[src/rtl/holdem_card_dealer_if.sv]
// Handshake and deal-payload bundle between the card dealer and its neighbours.
// The out_* packing matches the win-rate calculator's in_hole_*/in_pub_* ports.
interface holdem_card_dealer_if;
  logic        in_seed_valid;
  logic [15:0] in_seed;
  logic        in_start;
  logic        in_ready;
  logic        out_busy;
  logic        out_valid;
  logic [71:0] out_hole_num;
  logic [35:0] out_hole_suit;
  logic [11:0] out_pub_num;
  logic [5:0]  out_pub_suit;

  modport master (
    output in_seed_valid, in_seed, in_start, in_ready,
    input  out_busy, out_valid, out_hole_num, out_hole_suit, out_pub_num, out_pub_suit
  );

  modport slave (
    input  in_seed_valid, in_seed, in_start, in_ready,
    output out_busy, out_valid, out_hole_num, out_hole_suit, out_pub_num, out_pub_suit
  );
endinterface

[src/rtl/holdem_card_dealer.sv]
// Deals 21 distinct cards (18 hole, 3 public) from a Galois LFSR with duplicate
// rejection, then emits the deal as a single-cycle pulse once downstream is ready.
module holdem_card_dealer #(
  parameter int unsigned       LFSR_W = 16,
  parameter logic [LFSR_W-1:0] SEED   = 16'hACE1
) (
  input logic                  clk,
  input logic                  rst,
  holdem_card_dealer_if.slave  bus
);

  localparam int unsigned N_SLOTS = 21;
  localparam int unsigned CNT_W   = 5;
  localparam int unsigned N_PLAY  = 9;
  localparam logic [LFSR_W-1:0] TAPS = LFSR_W'(16'hB400);

  typedef enum logic [1:0] {IDLE, DRAW, WAIT, EMIT} state_t;

  state_t             state;
  logic [LFSR_W-1:0]  lfsr;
  logic [63:0]        mask;
  logic [CNT_W-1:0]   count;
  logic [3:0]         slot_num  [N_SLOTS];
  logic [1:0]         slot_suit [N_SLOTS];

  logic [5:0]         cand_c;
  logic               accept_c;
  logic [5:0]         base_c;
  logic [1:0]         suit_c;
  logic [3:0]         num_c;
  logic [LFSR_W-1:0]  lfsr_next_c;
  logic [71:0]        hole_num_c;
  logic [35:0]        hole_suit_c;
  logic [11:0]        pub_num_c;
  logic [5:0]         pub_suit_c;

  // Candidate card, its rank/suit decode, and the LFSR step.
  always_comb begin
    cand_c      = lfsr[5:0];
    accept_c    = (cand_c < 6'd52) && !mask[cand_c];
    suit_c      = 2'd0;
    base_c      = 6'd0;
    if (cand_c >= 6'd39) begin
      suit_c = 2'd3;
      base_c = 6'd39;
    end else if (cand_c >= 6'd26) begin
      suit_c = 2'd2;
      base_c = 6'd26;
    end else if (cand_c >= 6'd13) begin
      suit_c = 2'd1;
      base_c = 6'd13;
    end
    num_c       = 4'(cand_c - base_c) + 4'd1;
    lfsr_next_c = lfsr[0] ? ((lfsr >> 1) ^ TAPS) : (lfsr >> 1);
  end

  // Slots are filled player 8 first, so player p owns slots 2*(8-p) and 2*(8-p)+1.
  always_comb begin
    hole_num_c  = '0;
    hole_suit_c = '0;
    for (int p = 0; p < int'(N_PLAY); p++) begin
      hole_num_c[p*8+4 +: 4]  = slot_num[2*(8-p)];
      hole_num_c[p*8 +: 4]    = slot_num[2*(8-p)+1];
      hole_suit_c[p*4+2 +: 2] = slot_suit[2*(8-p)];
      hole_suit_c[p*4 +: 2]   = slot_suit[2*(8-p)+1];
    end
    pub_num_c  = {slot_num[18], slot_num[19], slot_num[20]};
    pub_suit_c = {slot_suit[18], slot_suit[19], slot_suit[20]};
  end

  always_ff @(posedge clk) begin
    if (rst) begin
      state              <= IDLE;
      lfsr               <= SEED;
      mask               <= '0;
      count              <= '0;
      bus.out_busy       <= 1'b0;
      bus.out_valid      <= 1'b0;
      bus.out_hole_num   <= '0;
      bus.out_hole_suit  <= '0;
      bus.out_pub_num    <= '0;
      bus.out_pub_suit   <= '0;
    end else begin
      case (state)
        IDLE: begin
          // Seed load precedes start so the first DRAW cycle uses the new value.
          if (bus.in_seed_valid) begin
            lfsr <= (bus.in_seed == 16'd0) ? SEED : LFSR_W'(bus.in_seed);
          end
          if (bus.in_start) begin
            state        <= DRAW;
            mask         <= '0;
            count        <= '0;
            bus.out_busy <= 1'b1;
          end
        end
        DRAW: begin
          lfsr <= lfsr_next_c;
          if (accept_c) begin
            mask[cand_c]     <= 1'b1;
            slot_num[count]  <= num_c;
            slot_suit[count] <= suit_c;
            count            <= count + CNT_W'(1);
            if (count == CNT_W'(N_SLOTS - 1)) state <= WAIT;
          end
        end
        WAIT: begin
          if (bus.in_ready) begin
            state             <= EMIT;
            bus.out_valid     <= 1'b1;
            bus.out_hole_num  <= hole_num_c;
            bus.out_hole_suit <= hole_suit_c;
            bus.out_pub_num   <= pub_num_c;
            bus.out_pub_suit  <= pub_suit_c;
          end
        end
        EMIT: begin
          state              <= IDLE;
          bus.out_busy       <= 1'b0;
          bus.out_valid      <= 1'b0;
          bus.out_hole_num   <= '0;
          bus.out_hole_suit  <= '0;
          bus.out_pub_num    <= '0;
          bus.out_pub_suit   <= '0;
        end
        default: state <= IDLE;
      endcase
    end
  end

endmodule

[src/flat_wrapper.sv]
// flat-port wrapper written by rule: the top's interface ports become plain ports
module holdem_card_dealer_flat 
#(
  parameter int unsigned       LFSR_W = 16,
  parameter logic [LFSR_W-1:0] SEED   = 16'hACE1
)
  (clk, rst, bus_in_seed_valid, bus_in_seed, bus_in_start, bus_in_ready, bus_out_busy, bus_out_valid, bus_out_hole_num, bus_out_hole_suit, bus_out_pub_num, bus_out_pub_suit);
  holdem_card_dealer_if bus_i ();
  input logic clk;
  input logic rst;
  input wire logic [$bits(bus_i.in_seed_valid)-1:0] bus_in_seed_valid;
  input wire logic [$bits(bus_i.in_seed)-1:0] bus_in_seed;
  input wire logic [$bits(bus_i.in_start)-1:0] bus_in_start;
  input wire logic [$bits(bus_i.in_ready)-1:0] bus_in_ready;
  output wire logic [$bits(bus_i.out_busy)-1:0] bus_out_busy;
  output wire logic [$bits(bus_i.out_valid)-1:0] bus_out_valid;
  output wire logic [$bits(bus_i.out_hole_num)-1:0] bus_out_hole_num;
  output wire logic [$bits(bus_i.out_hole_suit)-1:0] bus_out_hole_suit;
  output wire logic [$bits(bus_i.out_pub_num)-1:0] bus_out_pub_num;
  output wire logic [$bits(bus_i.out_pub_suit)-1:0] bus_out_pub_suit;
  assign bus_i.in_seed_valid = bus_in_seed_valid;
  assign bus_i.in_seed = bus_in_seed;
  assign bus_i.in_start = bus_in_start;
  assign bus_i.in_ready = bus_in_ready;
  assign bus_out_busy = bus_i.out_busy;
  assign bus_out_valid = bus_i.out_valid;
  assign bus_out_hole_num = bus_i.out_hole_num;
  assign bus_out_hole_suit = bus_i.out_hole_suit;
  assign bus_out_pub_num = bus_i.out_pub_num;
  assign bus_out_pub_suit = bus_i.out_pub_suit;
  holdem_card_dealer #(.LFSR_W(LFSR_W), .SEED(SEED)) u_core (.clk(clk), .rst(rst), .bus(bus_i));
endmodule
[config.mk]
export PLATFORM = asap7
export DESIGN_NAME = holdem_card_dealer_flat
export DESIGN_NICKNAME = d
export VERILOG_FILES = /design/src/rtl/holdem_card_dealer_if.sv /design/src/rtl/holdem_card_dealer.sv /design/src/flat_wrapper.sv
export SDC_FILE = /design/constraint.sdc
export NUM_CORES = 1
export LEC_CHECK = 0
export BUFFER_PORTS_ARGS = -buffer_cell BUFx4_ASAP7_75t_R
export CAP_MARGIN = 20
export CORE_MARGIN = 2.5
export CORE_UTILIZATION = 60
export CORNER = TC
export CTS_CLUSTER_DIAMETER = 25
export DETAILED_ROUTE_END_ITERATION = 16
export GPL_TIMING_DRIVEN = 0
export HOLD_SLACK_MARGIN = 12.0
export PLACE_DENSITY = 0.85
export SLEW_MARGIN = 20
export SYNTH_ARGS = -nofsm -noshare
export SYNTH_HDL_FRONTEND = slang
export SYNTH_SLANG_ARGS = --single-unit
[constraint.sdc]
# times in ps, capacitances in fF
create_clock -name clk -period 520 [get_ports clk]
set_input_delay 52 -clock clk [delete_from_list [all_inputs] [get_ports clk]]
set_output_delay 52 -clock clk [all_outputs]
set_load 3 [all_outputs]
==> results of run 1 <==
-- routing by layer --
layer / share of wire / global-route usage
M7: 0 / 0
M6: 0.00020 / 0
M5: 0.035 / 0.0240
M4: 0.12 / 0.0317
M3: 0.49 / 0.214
M2: 0.35 / 0.227
-- flip-flops by register name, summed over array words and instances, names as in the netlist, 2 cells and up --
name,count
u_core.count,5
u_core.slot_suit,42
u_core.state,2
u_core.slot_num,84
u_core.mask,52
u_core.lfsr,16
u_core.bus.out_hole_num,72
u_core.bus.out_hole_suit,36
u_core.bus.out_pub_num,12
u_core.bus.out_pub_suit,6
-- metrics by stage --
stage	power (W)	hold WS, ps
2_1_floorplan	0.00101	50.7
3_3_place_gp	0.00106	51.9
3_5_place_dp	0.00106	52.4
4_1_cts	0.00161	13.2
5_1_grt	0.00164	12.2
6_report	0.00161	17.3
-- kinds of logic after synthesis --
logic type | count (synthesis) | share of synthesized area
simple gates | 363 | 0.163
buf+inv | 331 | 0.0910
compound gates | 461 | 0.278
fa+ha+maj | 1 | 0.000980
xor+xnor | 8 | 0.00616
flops | 329 | 0.460
-- how the worst min path moves through the flow --
stage	start	end	cells past startpoint
2_1_floorplan	u_core.lfsr[9]	u_core.lfsr[9]	1
3_3_place_gp	u_core.mask[34]	u_core.mask[34]	1
3_5_place_dp	u_core.mask[34]	u_core.mask[34]	1
4_1_cts	bus_in_seed_valid	u_core.lfsr[10]	3
5_1_grt	bus_in_seed[9]	u_core.lfsr[9]	5
6_report	bus_in_seed[9]	u_core.lfsr[9]	5
-- what timing repair did --
action / 4_1_cts / 5_1_grt
setup buffers: 1 / 0
setup endpoints to repair: 12 / 12
hold buffers: 19 / 1
cloned: 0 / 0
gates resized for setup: 0 / 5
endpoints found under the hold margin: 17 / 1
-- cell usage in the layout (no fill, tap or decap), types with 5 or more instances in the layout --
master / instances
OR2x2: 11
INVx1: 197
OA211x2: 20
OAI21x1: 43
BUFx4: 153
BUFx8: 34
AND4x1: 11
AO222x2: 5
OR4x1: 59
BUFx3: 21
AO221x1: 9
DFFHQNx1: 329
AND5x1: 5
AND3x1: 16
AO32x1: 8
OR5x1: 11
AND2x2: 138
NAND2x1: 54
BUFx4f: 11
OAI22x1: 166
BUFx2: 136
AO21x1: 10
AOI21x1: 81
NOR2x1: 17
AO22x1: 6
OR3x1: 35
OA21x2: 101
-- power groups by stage --
stage,combinational (W),clock (W),sequential (W)
finish,0.000242,0.000566,0.000805
global route,0.000249,0.000590,0.000805
CTS,0.000237,0.000564,0.000806
detailed placement,0.000234,0,0.000829
global placement,0.000232,0,0.000829
floorplan,0.000188,0,0.000825
-- final cells by class --
cell class              count  area, µm²  share of cell area
inverters                 200       8.79              0.0370
clock buffers              61       8.63              0.0363
clock inverters             4      0.292             0.00123
plain buffers             130       10.2              0.0427
flip-flops and latches    329       95.9               0.403
well taps                 136       3.97              0.0167
repair buffers            169       16.7              0.0700
multi-input cells         833       93.5               0.393
-- worst register-to-register path: cells and delay by family (launching register included) --
family	cells	stage delay [ps]
XOR/XNOR	3	104
AO/OA/AOI/OAI	5	112
buffers and inverters	3	110
flip-flops	1	65
adder cells (fa/ha/maj)	1	19
AND/OR/NAND/NOR	2	80
==> summary.md, run 1 <==
| Metric | Value |
|---|---|
| Antenna diodes | `0` |
| Remaining antenna violation count | `0` |
| CP top delay family | `compound AO/OA/AOI/OAI gates` |
| Post-layout util | `0.698` |
| Number of filler cells placed in the layout | `1724` |
| Total track usage | `0.103` |
| WP buf/inv | `3` |
| CP Max Fanout | `10` |
| Root buffer cell | `BUFx4` |
| Worst R2R Path Depth | `14` |
| Critical path's largest stage delay | `65 ps` |
| Post-synth top flop | `DFFHQNx1` |
| Vias in the first global route | `roughly 14000` |
| Clock Path Buffers | `3` |
| Worst path arrival time | `586 ps` |
| Ports | `roughly 150` |
| CTS tree | `built` |
| Die Span Y | `about 24 µm` |
| CP required | `604 ps` |
| Levels on crit path | `14` |
| M2 WL | `1.71 mm` |
| DP Worst Slack | `-14.5 ps` |
| Yosys top cell by area | `DFFHQNx1` |
| Peak VDD IR | `between 2 and 3 mV` |
| Leakage dissipation | `247 nW` |
| DRC errors left | `0` |
| R2r setup slk | `between 15 and 20 ps` |
| Final setup fails | `0` |
| Max-slew violations | `0` |
| Sequential-to-total area share from yosys stat | `0.460` |
| Int Power | `0.00118 W` |
| Total Routed Length | `just under 5 mm` |
| Worst setup SP type | `flip-flop` |
| DRT Pass-1 Iters | `4` |
| Worst-path clk slew | `between 15 and 20 ps` |
| Dpl hpwl | `3.69 mm` |
| Post-synth ARST share | `0` |
| Clock power share | `0.351` |
| Commonest cells post-synth | `329 x DFFHQNx1, 198 x INVx1, 166 x OAI22x1` |
| Crit path cell chain | `BUFx2 > AOI22x1 > OA22x2 > OA21x2 > BUFx2 > NAND2x1 > OA21x2 > FAx1 > XOR2x2 > XNOR2x2 > XNOR2x2 > BUFx3 > OR5x1 > OAI21x1` |
| Dpl cell area | `approximately 230 µm²` |
| Sw Pwr | `0.000438 W` |
| Worst slew pin tran | `~90 ps` |
| Setup ws final | `~17 ps` |
| Gp weighted congestion | `~0.6` |
| Vias | `between 10000 and 15000` |
| Worst path slowest cell | `DFFHQNx1` |
| Sequential share of power | `0.499` |
| Top-count cell post-synth | `DFFHQNx1` |
| CTS H-Tree Depth | `2` |
| Worst setup path startpoint | `u_core.lfsr[4]` |
| Vias/cell | `a little under 8` |
| Synth warn | `1` |
| Crit Path Class | `reg -> reg` |
| RSZ-0062 raised after global routing | `no` |
| Worst skew pair latency | `approximately 99 ps` |
| Die width | `roughly 24 µm` |
| Distinct cells, synth | `39` |
| Worst R2R End | `u_core.slot_num[11][3]` |
| CP endpoint | `u_core.slot_num[11][3]` |
| Largest net degree at the start of global routing | `12` |
| Syn Area/Cell | `about 0.14 µm²` |
| Highest clock rate | `a little under 2000 MHz` |
| Max-slew headroom | `0.718` |
| Placed cells | `approximately 1800` |
| Share of layout cells above drive strength 1 | `0.385` |
| Syn_nets | `1515` |
| Post-route clock period utilization | `0.966` |
| M4 wire length | `596 µm` |
| Crit path time final | `between 500 and 600 ps` |
| Final Hold Viols | `0` |
| # nets final | `~1700` |
| Die area | `559 µm²` |
| Sw Ratio | `0.272` |
| PortBufs | `~150` |
| Total CTS buffers | `39` |
| Total gr overflow | `0` |
| Netlist Area Pre-Place | `between 200 and 250 µm²` |
| Skew final | `8.60 ps` |
| Fin area | `238 µm²` |
| Clock Sinks | `~330` |
| Area contributors post-synth | `DFFHQNx1 46%, OAI22x1 12%, AND2x2 5.8%, OA21x2 4.9%, AOI21x1 4.5%` |
| R2R Path Start | `u_core.lfsr[4]` |
| Fin cells | `1862` |
| Share of the synthesized area in the top cell type | `0.460` |
| Wire length per cell | `around 2.6 µm` |
| Row count | `68` |
| Combinational group share of total power | `0.150` |
| Starting density of the core | `0.611` |
| Worst hold path type | `in -> reg` |
| Max_cap viols | `0` |
| Crit path capture type | `flip-flop` |
| Area grow syn2layout | `14.2%` |
| Mapped Cells | `~1500` |
| Outcome | `finished, final reports clean` |
| First DRT Iteration DRCs | `300` |
| #FFs+latches synth | `roughly 330` |
| Core footprint | `between 300 and 400 µm²` |
| Setup TNS | `0 ps` |
| First-pass GRT wire length | `roughly 7.5 mm` |
| Power density over the cells | `between 6000 and 7000 nW/µm²` |
| Wire length on M3 | `~2.4 mm` |
Note: power is estimated with default switching activity, not from simulation.
==> run 2, diff against run 1 <==
- MAX_ROUTING_LAYER: unset -> M5
==> run 2 against run 1 <==
Critical path depth up 1. Sequential power about the same. Setup slack worse by 2.1 ps. First-iteration DRC count up 8.7%. Flip-flop and latch count unchanged. Via count up 0.53%. Total power about the same. Register-to-register slack worse by 2 ps. Clock power about the same. Sequential share of layout area unchanged. Combinational power about the same. Fmax down 0.41%. Largest cell class unchanged.
==> summary.md, run 2 (synthesized netlist as in run 1, its figures left out) <==
| Metric | Value |
|---|---|
| Outcome | `finished, final reports clean (unchanged)` |
| Max_cap viols | `0 (unchanged)` |
| Root buffer cell | `BUFx4 (unchanged)` |
| Antenna diodes | `0 (unchanged)` |
| Clock Sinks | `329 (unchanged)` |
| Worst skew pair latency | `99 ps (about the same)` |
| DRT Pass-1 Iters | `4 (unchanged)` |
| Remaining antenna violation count | `0 (unchanged)` |
| Worst R2R End | `u_core.slot_num[11][3] (unchanged)` |
| CP endpoint | `u_core.slot_num[11][3] (unchanged)` |
| Worst hold path type | `in -> reg (unchanged)` |
| Final setup fails | `0 (unchanged)` |
| Worst path arrival time | `589 ps (was 586 ps)` |
| Post-route clock period utilization | `0.970 (was 0.966)` |
| WP buf/inv | `3 (unchanged)` |
| CP top delay family | `simple AND/OR/NAND/NOR gates (was compound AO/OA/AOI/OAI gates)` |
| Total gr overflow | `0 (unchanged)` |
| Hold Slack | `17.6 ps (was 17.3 ps)` |
| Die area | `559 µm² (unchanged)` |
| CTS H-Tree Depth | `2 (unchanged)` |
| Wire length per cell | `2.64 µm (was 2.63 µm)` |
| Most flops, register | `u_core.slot_num (unchanged)` |
| Worst path slowest cell | `OR5x1 (was DFFHQNx1)` |
| Skew final | `8.41 ps (was 8.60 ps)` |
| Sw Pwr | `0.000438 W (about the same)` |
| Vias | `14700 (was 14600)` |
| DRC errors left | `0 (unchanged)` |
| Area grow syn2layout | `14.2% (unchanged)` |
| Share of layout cells above drive strength 1 | `0.385 (unchanged)` |
| Vias/cell | `7.90 (was 7.85)` |
| Critical path's largest stage delay | `55 ps (was 65 ps)` |
| Setup ws final | `15.4 ps (was 17.5 ps)` |
| Setup TNS | `0 ps (unchanged)` |
| Power density over the cells | `6780 nW/µm² (about the same)` |
| Crit path time final | `505 ps (was 503 ps)` |
| Combinational group share of total power | `0.151 (was 0.150)` |
| PortBufs | `148 (unchanged)` |
| Crit path capture type | `flip-flop (unchanged)` |
| Total Routed Length | `4.91 mm (was 4.90 mm)` |
| Max reg flops | `84 (unchanged)` |
| Most common cell after layout, fill and taps aside | `DFFHQNx1 (unchanged)` |
| Highest clock rate | `1980 MHz (was 1990 MHz)` |
| CP required | `604 ps (about the same)` |
| Clock power share | `0.350 (was 0.351)` |
| Post-layout util | `0.698 (unchanged)` |
| Worst R2R Path Depth | `15 (was 14)` |
| Max-slew violations | `0 (unchanged)` |
| Final Hold Viols | `0 (unchanged)` |
| Die width | `23.6 µm (unchanged)` |
| Peak VDD IR | `2.79 mV (was 2.81 mV)` |
| Sequential share of power | `0.499 (about the same)` |
| Total CTS buffers | `39 (unchanged)` |
| Commonest non-fill, non-tap cells in the layout | `329 x DFFHQNx1, 197 x INVx1, 166 x OAI22x1 (unchanged)` |
| Worst setup path startpoint | `u_core.lfsr[2] (was u_core.lfsr[4])` |
| Row count | `68 (unchanged)` |
| Crit path cell chain | `BUFx3 > AND2x4 > NOR2x1 > OA22x2 > OA21x2 > BUFx2 > NAND2x1 > OA21x2 > FAx1 > XOR2x2 > XNOR2x2 > XNOR2x2 > BUFx3 > OR5x1 > OAI21x1 (was BUFx2 > AOI22x1 > OA22x2 > OA21x2 > BUFx2 > NAND2x1 > OA21x2 > FAx1 > XOR2x2 > XNOR2x2 > XNOR2x2 > BUFx3 > OR5x1 > OAI21x1)` |
| Total track usage | `0.134 (was 0.103)` |
| Placed cells | `1777 (unchanged)` |
| Worst slew pin tran | `94.3 ps (was 90.3 ps)` |
| R2r setup slk | `15 ps (was 17 ps)` |
| Int Power | `0.00118 W (about the same)` |
| Largest net degree at the start of global routing | `12 (unchanged)` |
| DP Worst Slack | `-14.6 ps (was -14.5 ps)` |
| Dpl hpwl | `3.69 mm (unchanged)` |
| First-pass GRT wire length | `7.46 mm (about the same)` |
| Core footprint | `341 µm² (unchanged)` |
| Fin cells | `1862 (unchanged)` |
| CP Max Fanout | `10 (unchanged)` |
| First DRT Iteration DRCs | `326 (was 300)` |
| Crit Path Class | `reg -> reg (unchanged)` |
| Clock Path Buffers | `3 (unchanged)` |
| Worst-path clk slew | `16 ps (about the same)` |
| Vias in the first global route | `13600 (was 13700)` |
| Gp weighted congestion | `0.655 (was 0.598)` |
| Top Registers | `u_core.slot_num (84), u_core.bus.out_hole_num (72), u_core.mask (52) (unchanged)` |
| Starting density of the core | `0.611 (unchanged)` |
| Leakage dissipation | `247 nW (unchanged)` |
| R2R Path Start | `u_core.lfsr[2] (was u_core.lfsr[4])` |
| Sw Ratio | `0.271 (was 0.272)` |
| Die Span Y | `23.6 µm (unchanged)` |
| # nets final | `1724 (unchanged)` |
| RSZ-0062 raised after global routing | `no (unchanged)` |
| CTS tree | `built (unchanged)` |
| Worst setup SP type | `flip-flop (unchanged)` |
| Ports | `149 (unchanged)` |
| Max-slew headroom | `0.705 (was 0.718)` |
| Levels on crit path | `15 (was 14)` |
run 2: cell counts in the layout (fill, tap and decap cells not counted):
No cell type changed its count.
run 2: area by class of cell:
cell class / instances / area, µm²
buffer: 130 / 10.2
clock buffer: 61 / 8.63
clock inverter: 4 / 0.292
fill: 1724 / 103
inverter: 200 / 8.79
multi-input combinational: 833 / 93.5
sequential: 329 / 95.9
tap: 136 / 3.97
timing repair buffer: 169 / 16.7
run 2: per-stage QoR:
stage | power [W] | cell area [µm²]
finish | 0.00161 | 238
global route | 0.00164 | 238
CTS | 0.00161 | 238
detailed placement | 0.00106 | 227
global placement | 0.00106 | 227
floorplan | 0.00101 | 208
run 2: power by group through the flow:
stage	clock network, W	logic, W	registers [W]
finish	0.000565	0.000243	0.000806
global route	0.000590	0.000249	0.000805
CTS	0.000564	0.000237	0.000806
detailed placement	0	0.000234	0.000829
global placement	0	0.000232	0.000829
floorplan	0	0.000188	0.000825
run 2: worst min-delay path, cell delays in order:
cell and delay, ps:
BUFx2 15, BUFx4 24, INVx1 7, AO221x1 23, AOI21x1 8
run 2: what timing repair did:
item | 4_1_cts | 5_1_grt
gates resized for setup | 0 | 5
hold endpoints to repair | 17 | 1
setup buffers | 1 | 0
hold buffers | 19 | 1
endpoints found under the setup margin | 12 | 11
run 2: layer usage:
layer / routed length [µm] / track usage / vias up
M1: - / - / 5560
M2: 1750 / 0.224 / 7940
M3: 2440 / 0.216 / 1030
M4: 567 / 0.0346 / 174
M5: 154 / 0.0208 / 0
M6: 0 / - / 0
M7: 0 / - / -
run 2: worst min path at each step:
stage                           start              end  cells after the start
CTS                 bus_in_seed_valid  u_core.lfsr[10]                      3
global placement      u_core.mask[34]  u_core.mask[34]                      1
detailed placement    u_core.mask[34]  u_core.mask[34]                      1
floorplan              u_core.lfsr[9]   u_core.lfsr[9]                      1
global route           bus_in_seed[9]   u_core.lfsr[9]                      5
finish                 bus_in_seed[9]   u_core.lfsr[9]                      5
==> run 3, diff against run 2 <==
- CTS_CLUSTER_SIZE: unset -> 12
- SETUP_SLACK_MARGIN: unset -> 30.0
==> run 3 against run 2 <==
Wire length decreased by 0.98%. Worst hold slack got worse by 2.4 ps. Clock power is 25% lower. Register-to-register slack gained 23 ps. Flip-flop and latch count is the same. Critical endpoint is now u_core.slot_num[1][3]. Largest power group unchanged.
==> summary.md, run 3 (synthesized netlist as in run 1, its figures left out) <==
| Metric | Value |
|---|---|
| DRC errors left | `0 (unchanged)` |
| Number of filler cells placed in the layout | `1647 (was 1724)` |
| CP Max Fanout | `10 (unchanged)` |
| Post-layout util | `0.693 (was 0.698)` |
| Row count | `68 (unchanged)` |
| Power density over the cells | `6290 nW/µm² (was 6780 nW/µm²)` |
| Power Total | `0.00149 W (was 0.00161 W)` |
| Share of layout cells above drive strength 1 | `0.382 (was 0.385)` |
| Gp weighted congestion | `0.653 (was 0.655)` |
| Max_cap viols | `0 (unchanged)` |
| Setup ws final | `38.0 ps (was 15.4 ps)` |
| Total CTS buffers | `31 (was 39)` |
| # nets final | `1738 (was 1724)` |
| Worst path arrival time | `567 ps (was 589 ps)` |
| WP buf/inv | `4 (was 3)` |
| Worst slew pin tran | `85.1 ps (was 94.3 ps)` |
| CTS tree | `built (unchanged)` |
| Total track usage | `0.132 (was 0.134)` |
| Max reg flops | `84 (unchanged)` |
| Levels on crit path | `14 (was 15)` |
| Critical path's largest stage delay | `60 ps (was 55 ps)` |
| Die area | `559 µm² (unchanged)` |
| Crit Path Class | `reg -> reg (unchanged)` |
| Final setup fails | `0 (unchanged)` |
| Top cell by count, worst path | `XNOR2x2` |
| Crit path time final | `482 ps (was 505 ps)` |
| Clock Sinks | `329 (unchanged)` |
| Total Routed Length | `4.87 mm (was 4.91 mm)` |
| Vias/cell | `7.90 (about the same)` |
| Vias in the first global route | `13300 (was 13600)` |
| Area of the multi-input gates | `93.5 µm² (about the same)` |
| Worst setup path startpoint | `u_core.lfsr[2] (unchanged)` |
| Clock Path Buffers | `3 (unchanged)` |
| Most flops, register | `u_core.slot_num (unchanged)` |
| Skew final | `11.5 ps (was 8.41 ps)` |
| CP top delay family | `XOR/XNOR gates (was simple AND/OR/NAND/NOR gates)` |
| Post-route clock period utilization | `0.927 (was 0.970)` |
| Worst setup SP type | `flip-flop (unchanged)` |
| Root buffer cell | `BUFx4 (unchanged)` |
| Worst R2R Path Depth | `14 (was 15)` |
| Worst R2R End | `u_core.slot_num[1][3] (was u_core.slot_num[11][3])` |
| Outcome | `finished, final reports clean (unchanged)` |
| Worst hold path type | `in -> reg (unchanged)` |
| Leakage dissipation | `245 nW (was 247 nW)` |
| Crit path cell chain | `BUFx6f > AND2x4 > OA21x2 > BUFx4f > XNOR2x2 > OR3x1 > INVx2 > FAx1 > XOR2x2 > XNOR2x2 > XNOR2x2 > BUFx6f > OR4x1 > OAI21x1 (was BUFx3 > AND2x4 > NOR2x1 > OA22x2 > OA21x2 > BUFx2 > NAND2x1 > OA21x2 > FAx1 > XOR2x2 > XNOR2x2 > XNOR2x2 > BUFx3 > OR5x1 > OAI21x1)` |
| First DRT Iteration DRCs | `423 (was 326)` |
| Highest clock rate | `2070 MHz (was 1980 MHz)` |
| DRT Pass-1 Iters | `4 (unchanged)` |
| Antenna diodes | `0 (unchanged)` |
| Worst-path clk slew | `17 ps (was 16 ps)` |
| Max-slew violations | `0 (unchanged)` |
| Worst skew pair latency | `107 ps (was 99 ps)` |
| Max-slew headroom | `0.734 (was 0.705)` |
| CTS H-Tree Depth | `1 (was 2)` |
| DP Worst Slack | `-8.94 ps (was -14.6 ps)` |
| Core footprint | `341 µm² (unchanged)` |
| Crit path capture type | `flip-flop (unchanged)` |
| RSZ-0062 raised after global routing | `no (unchanged)` |
| Area grow syn2layout | `13.5% (was 14.2%)` |
| Worst path slowest cell | `DFFHQNx1 (was OR5x1)` |
| Largest net degree at the start of global routing | `15 (was 12)` |
| Total gr overflow | `0 (unchanged)` |
| Starting density of the core | `0.611 (unchanged)` |
| Die Span Y | `23.6 µm (unchanged)` |
| Peak VDD IR | `2.71 mV (was 2.79 mV)` |
| Commonest non-fill, non-tap cells in the layout | `329 x DFFHQNx1, 196 x INVx1, 166 x OAI22x1 (was 329 x DFFHQNx1, 197 x INVx1, 166 x OAI22x1)` |
| Most common cell after layout, fill and taps aside | `DFFHQNx1 (unchanged)` |
| Final Hold Viols | `0 (unchanged)` |
| Die width | `23.6 µm (unchanged)` |
| CP endpoint | `u_core.slot_num[1][3] (was u_core.slot_num[11][3])` |
| Wire length per cell | `2.63 µm (was 2.64 µm)` |
| PortBufs | `148 (unchanged)` |
| Vias | `14600 (was 14700)` |
| Dpl hpwl | `3.65 mm (was 3.69 mm)` |
| R2R Path Start | `u_core.lfsr[2] (unchanged)` |
| Top Registers | `u_core.slot_num (84), u_core.bus.out_hole_num (72), u_core.mask (52) (unchanged)` |
| Remaining antenna violation count | `0 (unchanged)` |
| First-pass GRT wire length | `7.40 mm (was 7.46 mm)` |
| Reg area | `95.9 µm² (unchanged)` |
| CP required | `605 ps (was 604 ps)` |
| Ports | `149 (unchanged)` |
| R2r setup slk | `38 ps (was 15 ps)` |
## run 3: worst register-to-register path: stages, from the launching register on
cell,delay (ps)
DFFHQNx1,60
BUFx6f,25
AND2x4,27
OA21x2,26
BUFx4f,26
XNOR2x2,42
OR3x1,34
INVx2,13
FAx1,21
XOR2x2,38
XNOR2x2,34
XNOR2x2,34
BUFx6f,27
OR4x1,45
OAI21x1,10
## run 3: area by class of cell
cell class / instances / area share
Clock buffer: 31 / 0.0220
Multi-Input combinational cell: 833 / 0.396
Buffer: 131 / 0.0446
Clock inverter: 1 / 0.000493
Tap cell: 136 / 0.0168
Sequential cell: 329 / 0.406
Inverter: 200 / 0.0373
Timing Repair Buffer: 190 / 0.0773
## run 3: worst min-delay path by stage
| stage | start | endpoint | slack (ps) | cells past startpoint |
|---|---|---|---|---|
| global route | bus_in_seed[0] | u_core.lfsr[0] | 12 | 4 |
| global placement | u_core.mask[34] | u_core.mask[34] | 52 | 1 |
| detailed placement | u_core.mask[47] | u_core.mask[47] | 52 | 1 |
| floorplan | u_core.lfsr[9] | u_core.lfsr[9] | 51 | 1 |
| CTS | bus_in_seed[1] | u_core.lfsr[1] | 12 | 5 |
| finish | bus_in_seed[0] | u_core.lfsr[0] | 15 | 4 |
## run 3: metrics by stage
stage / hold WS [ps] / std cells / cell area (µm²) / TNS (ps)
after global placement: 51.9 / 1777 / 227 / -8.19
after CTS: 12.0 / 1844 / 236 / 0
final: 15.2 / 1851 / 236 / 0
after detailed placement: 52.4 / 1777 / 227 / -15.6
after floorplan: 50.7 / 1493 / 208 / 0
after global routing: 12.2 / 1851 / 236 / 0
## run 3: report_power, final
group | leakage [nW] | internal, W | total (W) | switching (W)
clock network | 7.20 | 0.000193 | 0.000426 | 0.000232
registers | 71.5 | 0.000785 | 0.000804 | 0.0000191
logic | 166 | 0.0000957 | 0.000258 | 0.000162
## run 3: timing repair
action / 4_1_cts / 5_1_grt
hold endpoints to repair: 18 / 2
pin swaps: 1 / 2
resized for setup: 13 / 5
endpoints found under the setup margin: 16 / 9
setup buffers: 2 / 5
hold buffers: 33 / 2
## run 3: routing by layer
layer / up-vias / GRT usage / wire [µm]
M1: 5563 / - / -
M2: 7899 / 0.229 / 1740
M3: 1007 / 0.214 / 2420
M4: 162 / 0.0260 / 559
M5: 0 / 0.0191 / 152
M6: 0 / - / 0
M7: - / - / 0
